File: src/rtl/pid_mc.sv
// pid_mc: time-multiplexed multi-channel PID controller.
// Each start_i pulse (while idle) sweeps channels 0..CHN_NUM-1. Per channel the
// FSM walks LOAD -> ACC -> SUM -> OUT. On the OUT cycle it emits one saturated
// control value on the u_valid_o/u_chn_o/u_data_o triple. Integrator and
// previous-error history persist per channel between sweeps.
// Ports:
//   clk, rst             clock; asynchronous active-high reset
//   start_i              one-cycle pulse, begins a sweep when idle
//   clr_i                clears all integrators/previous errors when idle
//   sp_i, fb_i           packed signed setpoint/feedback, channel c at [c*DW +: DW]
//   kp_i, ki_i, kd_i     unsigned fixed-point gains (FRAC fraction bits)
//   busy_o               high while a sweep is in progress
//   u_valid_o            one-cycle strobe qualifying u_chn_o/u_data_o
//   u_chn_o, u_data_o    channel index and saturated control value (held)
module pid_mc #(
    parameter int unsigned CHN_NUM = 4,
    parameter int unsigned DW      = 16,
    parameter int unsigned GW      = 16,
    parameter int unsigned FRAC    = 8,
    parameter int unsigned UW      = 16,
    parameter int unsigned ILIM    = 30000
) (
    input  logic                       clk,
    input  logic                       rst,
    input  logic                       start_i,
    input  logic                       clr_i,
    input  logic [CHN_NUM*DW-1:0]      sp_i,
    input  logic [CHN_NUM*DW-1:0]      fb_i,
    input  logic [GW-1:0]              kp_i,
    input  logic [GW-1:0]              ki_i,
    input  logic [GW-1:0]              kd_i,
    output logic                       busy_o,
    output logic                       u_valid_o,
    output logic [$clog2(CHN_NUM)-1:0] u_chn_o,
    output logic [UW-1:0]              u_data_o
);

    localparam int unsigned CW  = $clog2(CHN_NUM);
    localparam int unsigned EW  = DW + 1;       // error width, sp-fb never overflows
    localparam int unsigned DDW = DW + 2;       // derivative width
    localparam int unsigned IW  = DW + 4;       // integrator width, holds +-ILIM
    localparam int unsigned SW  = GW + IW + 4;  // PID accumulator, no intermediate wrap

    localparam logic signed [IW:0]   ILIM_POS = (IW+1)'(ILIM);
    localparam logic signed [IW:0]   ILIM_NEG = -ILIM_POS;
    localparam logic signed [SW-1:0] U_MAX    = $signed({{(SW-UW+1){1'b0}}, {(UW-1){1'b1}}});
    localparam logic signed [SW-1:0] U_MIN    = $signed({{(SW-UW+1){1'b1}}, {(UW-1){1'b0}}});

    typedef enum logic [2:0] {
        S_IDLE,
        S_LOAD,
        S_ACC,
        S_SUM,
        S_OUT
    } state_e;

    state_e                  state_q, state_d;
    logic [CW-1:0]           chn_q, chn_d;
    logic [GW-1:0]           kp_q, kp_d;
    logic [GW-1:0]           ki_q, ki_d;
    logic [GW-1:0]           kd_q, kd_d;
    logic signed [EW-1:0]    e_q, e_d;
    logic signed [IW-1:0]    i_new_q, i_new_d;
    logic signed [DDW-1:0]   d_q, d_d;
    logic signed [IW-1:0]    integ_q [CHN_NUM];
    logic signed [IW-1:0]    integ_d [CHN_NUM];
    logic signed [EW-1:0]    e_prev_q [CHN_NUM];
    logic signed [EW-1:0]    e_prev_d [CHN_NUM];
    logic                    busy_q, busy_d;
    logic                    u_valid_q, u_valid_d;
    logic [CW-1:0]           u_chn_q, u_chn_d;
    logic [UW-1:0]           u_data_q, u_data_d;

    // Unpacked views of the packed per-channel inputs
    logic signed [DW-1:0]    sp_arr [CHN_NUM];
    logic signed [DW-1:0]    fb_arr [CHN_NUM];

    always_comb begin : unpack
        for (int unsigned c = 0; c < CHN_NUM; c++) begin
            sp_arr[c] = sp_i[c*DW +: DW];
            fb_arr[c] = fb_i[c*DW +: DW];
        end
    end

    // Datapath for the currently selected channel
    logic signed [EW-1:0]    e_new;
    logic signed [IW:0]      i_sum;
    logic signed [IW-1:0]    i_clamp;
    logic signed [DDW-1:0]   d_new;
    logic signed [SW-1:0]    p_term;
    logic signed [SW-1:0]    i_term;
    logic signed [SW-1:0]    d_term;
    logic signed [SW-1:0]    pid_sum;
    logic signed [SW-1:0]    pid_shift;
    logic [UW-1:0]           u_sat;

    always_comb begin : datapath
        e_new = EW'(sp_arr[chn_q]) - EW'(fb_arr[chn_q]);

        i_sum = (IW+1)'(integ_q[chn_q]) + (IW+1)'(e_q);
        if (i_sum > ILIM_POS) begin
            i_clamp = IW'(ILIM_POS);
        end else if (i_sum < ILIM_NEG) begin
            i_clamp = IW'(ILIM_NEG);
        end else begin
            i_clamp = IW'(i_sum);
        end

        d_new = DDW'(e_q) - DDW'(e_prev_q[chn_q]);

        // Gains are zero-extended into the signed accumulator domain
        p_term  = $signed(SW'({1'b0, kp_q})) * SW'(e_q);
        i_term  = $signed(SW'({1'b0, ki_q})) * SW'(i_new_q);
        d_term  = $signed(SW'({1'b0, kd_q})) * SW'(d_q);
        pid_sum = p_term + i_term + d_term;

        // Arithmetic shift = floor division by 2^FRAC
        pid_shift = pid_sum >>> FRAC;

        if (pid_shift > U_MAX) begin
            u_sat = UW'(U_MAX);
        end else if (pid_shift < U_MIN) begin
            u_sat = UW'(U_MIN);
        end else begin
            u_sat = UW'(pid_shift);
        end
    end

    // Next-state and register-input logic
    always_comb begin : next_state
        state_d   = state_q;
        chn_d     = chn_q;
        kp_d      = kp_q;
        ki_d      = ki_q;
        kd_d      = kd_q;
        e_d       = e_q;
        i_new_d   = i_new_q;
        d_d       = d_q;
        integ_d   = integ_q;
        e_prev_d  = e_prev_q;
        busy_d    = busy_q;
        u_valid_d = 1'b0;
        u_chn_d   = u_chn_q;
        u_data_d  = u_data_q;

        case (state_q)
            S_IDLE: begin
                if (clr_i) begin
                    // Clear wins over a simultaneous start
                    for (int unsigned c = 0; c < CHN_NUM; c++) begin
                        integ_d[c]  = '0;
                        e_prev_d[c] = '0;
                    end
                end else if (start_i) begin
                    kp_d    = kp_i;
                    ki_d    = ki_i;
                    kd_d    = kd_i;
                    chn_d   = '0;
                    busy_d  = 1'b1;
                    state_d = S_LOAD;
                end
            end
            S_LOAD: begin
                e_d     = e_new;
                state_d = S_ACC;
            end
            S_ACC: begin
                integ_d[chn_q]  = i_clamp;
                i_new_d         = i_clamp;
                d_d             = d_new;
                e_prev_d[chn_q] = e_q;
                state_d         = S_SUM;
            end
            S_SUM: begin
                u_valid_d = 1'b1;
                u_chn_d   = chn_q;
                u_data_d  = u_sat;
                state_d   = S_OUT;
            end
            S_OUT: begin
                if (chn_q == CW'(CHN_NUM - 1)) begin
                    busy_d  = 1'b0;
                    state_d = S_IDLE;
                end else begin
                    chn_d   = chn_q + CW'(1);
                    state_d = S_LOAD;
                end
            end
            default: begin
                busy_d  = 1'b0;
                state_d = S_IDLE;
            end
        endcase
    end

    // State and history registers
    always_ff @(posedge clk or posedge rst) begin
        if (rst) begin
            state_q   <= S_IDLE;
            chn_q     <= '0;
            kp_q      <= '0;
            ki_q      <= '0;
            kd_q      <= '0;
            e_q       <= '0;
            i_new_q   <= '0;
            d_q       <= '0;
            for (int unsigned c = 0; c < CHN_NUM; c++) begin
                integ_q[c]  <= '0;
                e_prev_q[c] <= '0;
            end
            busy_q    <= 1'b0;
            u_valid_q <= 1'b0;
            u_chn_q   <= '0;
            u_data_q  <= '0;
        end else begin
            state_q   <= state_d;
            chn_q     <= chn_d;
            kp_q      <= kp_d;
            ki_q      <= ki_d;
            kd_q      <= kd_d;
            e_q       <= e_d;
            i_new_q   <= i_new_d;
            d_q       <= d_d;
            integ_q   <= integ_d;
            e_prev_q  <= e_prev_d;
            busy_q    <= busy_d;
            u_valid_q <= u_valid_d;
            u_chn_q   <= u_chn_d;
            u_data_q  <= u_data_d;
        end
    end

    assign busy_o    = busy_q;
    assign u_valid_o = u_valid_q;
    assign u_chn_o   = u_chn_q;
    assign u_data_o  = u_data_q;

endmodule

File: config.mk
export PLATFORM = ihp-sg13g2
export DESIGN_NAME = pid_mc
export DESIGN_NICKNAME = d
export VERILOG_FILES = /design/src/rtl/pid_mc.sv
export SDC_FILE = /design/constraint.sdc
export NUM_CORES = 2
export LEC_CHECK = 0
export ABC_AREA = 1
export BUFFER_PORTS_ARGS = -buffer_cell sg13g2_buf_4
export CAP_MARGIN = 20
export CELL_PAD_IN_SITES_DETAIL_PLACEMENT = 0
export CELL_PAD_IN_SITES_GLOBAL_PLACEMENT = 2
export CORE_ASPECT_RATIO = 1.1
export CORE_UTILIZATION = 25
export DETAILED_ROUTE_END_ITERATION = 6
export GPL_TIMING_DRIVEN = 0
export PLACE_DENSITY_LB_ADDON = 0.1
export SETUP_SLACK_MARGIN = 0.1
export SLEW_MARGIN = 20
export SYNTH_ARGS = -nofsm -noshare
export SYNTH_HDL_FRONTEND = slang
export SYNTH_SLANG_ARGS = --single-unit
File: constraint.sdc
create_clock -name clk -period 5.5 [get_ports clk]
set_clock_uncertainty 0.1 [all_clocks]
set_input_delay 1.1 -clock clk [delete_from_list [all_inputs] [get_ports clk]]
set_output_delay 1.1 -clock clk [all_outputs]
set_load 0.005 [all_outputs]
==> impl_results.md <==
- Status: complete, but fails checks
- Violated checks: negative setup slack
- Initial Utilization: around a quarter
- Root buf cell: buf_16
- CTS tree: built
- ANT nets after route: 0
- Actual slew at the worst max-slew pin: 0.550 ns
- Share of cells above drive strength 1: 14.6%
- GR Util All Layers: 9.99%
- Maximum number of pins on one net before global-route repair: 9
- Most Used Layer, Global Route: Metal2
- Hold WS: 0.190 ns
- DRC Markers: 0
- Via density: ~6
- Tmin final: 6.01 ns
- Metal2 Use GR: 25.3%
- FILL cells: between 20000 and 30000
- Metal4 Track Usage GR: 0.162%
- Critical path class: register to register
- # H-tree levels: 3
- Slowest stage cell on the critical path: xor2_1
- Critical Path Max Stage Delay: approximately 0.19 ns
- HPWL Detailed: 285 mm
- First-iteration detailed-routing DRC count: 2910
- Buffers and inverters on the worst path: 32
- Gr ovfl total: 0
- Core footprint: between 300000 and 400000 um^2
- Flops & latches, synth: between 200 and 300
- Unrepaired setup endpoints after global routing: true
- Crit share post-route: 109%
- CTS Sinks: 256
- Max-cap violations: 0
- Tap Cells: 0
- Die H: 673 um
- Synthesized netlist cell count: 8362
- Final Hold Fails: 0
- Worst min-delay path class: register to register
- Area of the multi-input gates: 69000 um^2
- Post-Syn Area: ~92000 um^2
- Via count: 54900
- Clock-pin slew on the worst setup and hold paths: 0.03 ns
- Global routing usage on Metal3: between 15 and 20%
- Crit path from: e_q[8]
- CP Capture Type: register
- Nets: 9528
- Reg2Reg Launch Point: e_q[8]
- Placer Congestion: 0.544
- Post-CTS Hold Fix Bufs: 0
- CTS max path bufs: 3
- Final setup fails: 15
- Syn Nets: 8542
- CP most frequent cell: buf_1
- CP Data Required Time: 5.60 ns
- Mean Syn Cell Area: 11.1 um^2
- Synth-to-Final Area Change: 14.0%
- Io pins: 200
- Slew Viols, Final: 0
- First-pass GRT wire length: 453 mm
- Setup TNS: -5.11 ns
- Rel. slew slack: approximately four fifths
- Min-delay src: e_prev_q[12]
- WL per Instance: 35.0 um
- Max-fanout violation count: 0
- Vias in the first global route: about 55000
- Die width: approximately 610 um
- Delay-heaviest family, CP: buffers and inverters
- Row count: about 170
- TritonRoute pass-1 iters: 5
- Startpoint Class: register
- Synthesis Warnings: 1
- Arrival time worst endpoint: 6.11 ns
- Distinct cells, synth: 37
- Seq/Total Area, Yosys: 13.6%
- Num CTS Buffers: 42
- Reg area: between 10000 and 15000 um^2
- Initial antenna violation count: 9
- Max Clk Rate: approximately 170 MHz
- Crit path max fanout: 8
- Clock Latency Late Sink: 0.33 ns
- Final worst setup slack: -0.505 ns
- Port Buffer Count: a little under 200
- Routed Wire Length: 328 mm
- Full die area: 414000 um^2
[tightest hold or removal path, cell delays in order, from the launching register on]
cell	delay, ns
dfrbpq_1	0.18
nand2_1	0.04
o21ai_1	0.04
[through the flow]
stage	cell area (um^2)	setup slack (ns)	util, %	instances
after global placement	95400	-0.715	25.9	8561
after floorplan	92500	0.986	-	8362
final	105000	-0.505	28.7	9358
after global routing	105000	-1.01	28.7	9357
after detailed placement	97500	-2.03	26.5	8854
after CTS	104000	-0.248	28.4	9255
[logic make-up (layout without fill, tap and decap cells)]
logic type / after synthesis / in the layout / synth area share, %
buf+inv: 1341 / 2336 / 12.4
other cells: 0 / 1 / 0
xor+xnor: 1692 / 1692 / 26.6
flops: 256 / 256 / 13.6
mux: 22 / 22 / 0.432
simple gates: 3717 / 3717 / 32.6
compound gates: 1334 / 1334 / 14.4
[metal layers]
metal	vias up	wire (um)
Metal3	1051	137000
Metal5	-	26
Metal4	8	10600
Metal1	28200	-
Metal2	25700	180000
[timing repair]
action,4_1_cts,5_1_grt
setup buffers,348,102
pin swaps,234,130
gates cloned,0,0
setup endpoints to repair,141,121
gates resized for setup,369,73
[layout by cell type (no fill, tap or decap), types with 2 or more instances in the layout]
| cell type | instances |
|---|---|
| a21o_1 | 147 |
| a21o_2 | 4 |
| a21oi_1 | 539 |
| a21oi_2 | 89 |
| a221oi_1 | 17 |
| a22oi_1 | 178 |
| and2_1 | 199 |
| and3_1 | 2 |
| buf_1 | 640 |
| buf_16 | 90 |
| buf_2 | 249 |
| buf_4 | 321 |
| buf_8 | 134 |
| dfrbpq_1 | 241 |
| dfrbpq_2 | 15 |
| inv_1 | 847 |
| inv_2 | 46 |
| inv_4 | 7 |
| inv_8 | 2 |
| mux2_1 | 22 |
| nand2_1 | 1599 |
| nand2_2 | 335 |
| nand2b_1 | 195 |
| nand2b_2 | 22 |
| nand3_1 | 399 |
| nand3b_1 | 14 |
| nand4_1 | 6 |
| nor2_1 | 679 |
| nor2_2 | 40 |
| nor2b_1 | 183 |
| nor2b_2 | 9 |
| nor3_1 | 25 |
| nor3_2 | 3 |
| nor4_1 | 2 |
| o21ai_1 | 360 |
| or2_1 | 3 |
| xnor2_1 | 910 |
| xor2_1 | 782 |
[final timing paths]
check,endpoint,slack (ns),cells after the start
max,u_data_o[12],-0.51,55
min,e_prev_q[12],0.19,2
max reg2reg,u_data_o[12],-0.51,55
min reg2reg,e_prev_q[12],0.19,2
max in group asynchronous,integ_q[62],2.38,8
min in group asynchronous,ki_q[15],1.61,4
[synthesized netlist by cell type]
library cell | instances | area [um^2]
nand2_1 | 1662 | 12100
xnor2_1 | 910 | 13200
inv_1 | 858 | 4670
xor2_1 | 782 | 11400
nor2_1 | 701 | 5090
a21oi_1 | 577 | 5230
nand3_1 | 399 | 3620
o21ai_1 | 360 | 3270
nand2_2 | 272 | 2960
dfrbpq_1 | 256 | 12500
and2_1 | 199 | 1810
nand2b_1 | 195 | 1770
nor2b_1 | 187 | 1700
a22oi_1 | 178 | 1930
a21o_1 | 151 | 1920
buf_1 | 133 | 965
buf_2 | 108 | 980
buf_8 | 92 | 2170
buf_4 | 85 | 1230
a21oi_2 | 51 | 740
inv_2 | 36 | 261
nor3_1 | 28 | 254
buf_16 | 25 | 1130
mux2_1 | 22 | 399
nand2b_2 | 22 | 319
nor2_2 | 18 | 196
a221oi_1 | 17 | 247
nand3b_1 | 14 | 178
nand4_1 | 6 | 65.3
nor2b_2 | 5 | 63.5
inv_4 | 3 | 32.7
or2_1 | 3 | 27.2
and3_1 | 2 | 25.4
nor4_1 | 2 | 21.8
and2_2 | 1 | 10.9
inv_8 | 1 | 18.1
or2_2 | 1 | 10.9
[area by class of cell]
class	count	area share (%)
buffer	443	6.25
inverter	898	4.77
clock inverter	4	0.0275
multi-input combinational	6765	65.5
antenna	1	0.00516
sequential	256	11.9
timing repair buffer	942	9.47
clock buffer	49	2.11
[flip-flops by register name, indices dropped and copies added, names as in the netlist]
signal / cells
e_prev_q: 68
integ_q: 64
d_q: 18
e_q: 17
i_new_q: 16
kd_q: 16
ki_q: 16
kp_q: 16
u_data_o: 16
state_q: 3
chn_q: 2
u_chn_o: 2
busy_o: 1
u_valid_o: 1
Power is not shown: default switching activity piles up to over one toggle a cycle in this logic, so the estimate is an artifact.
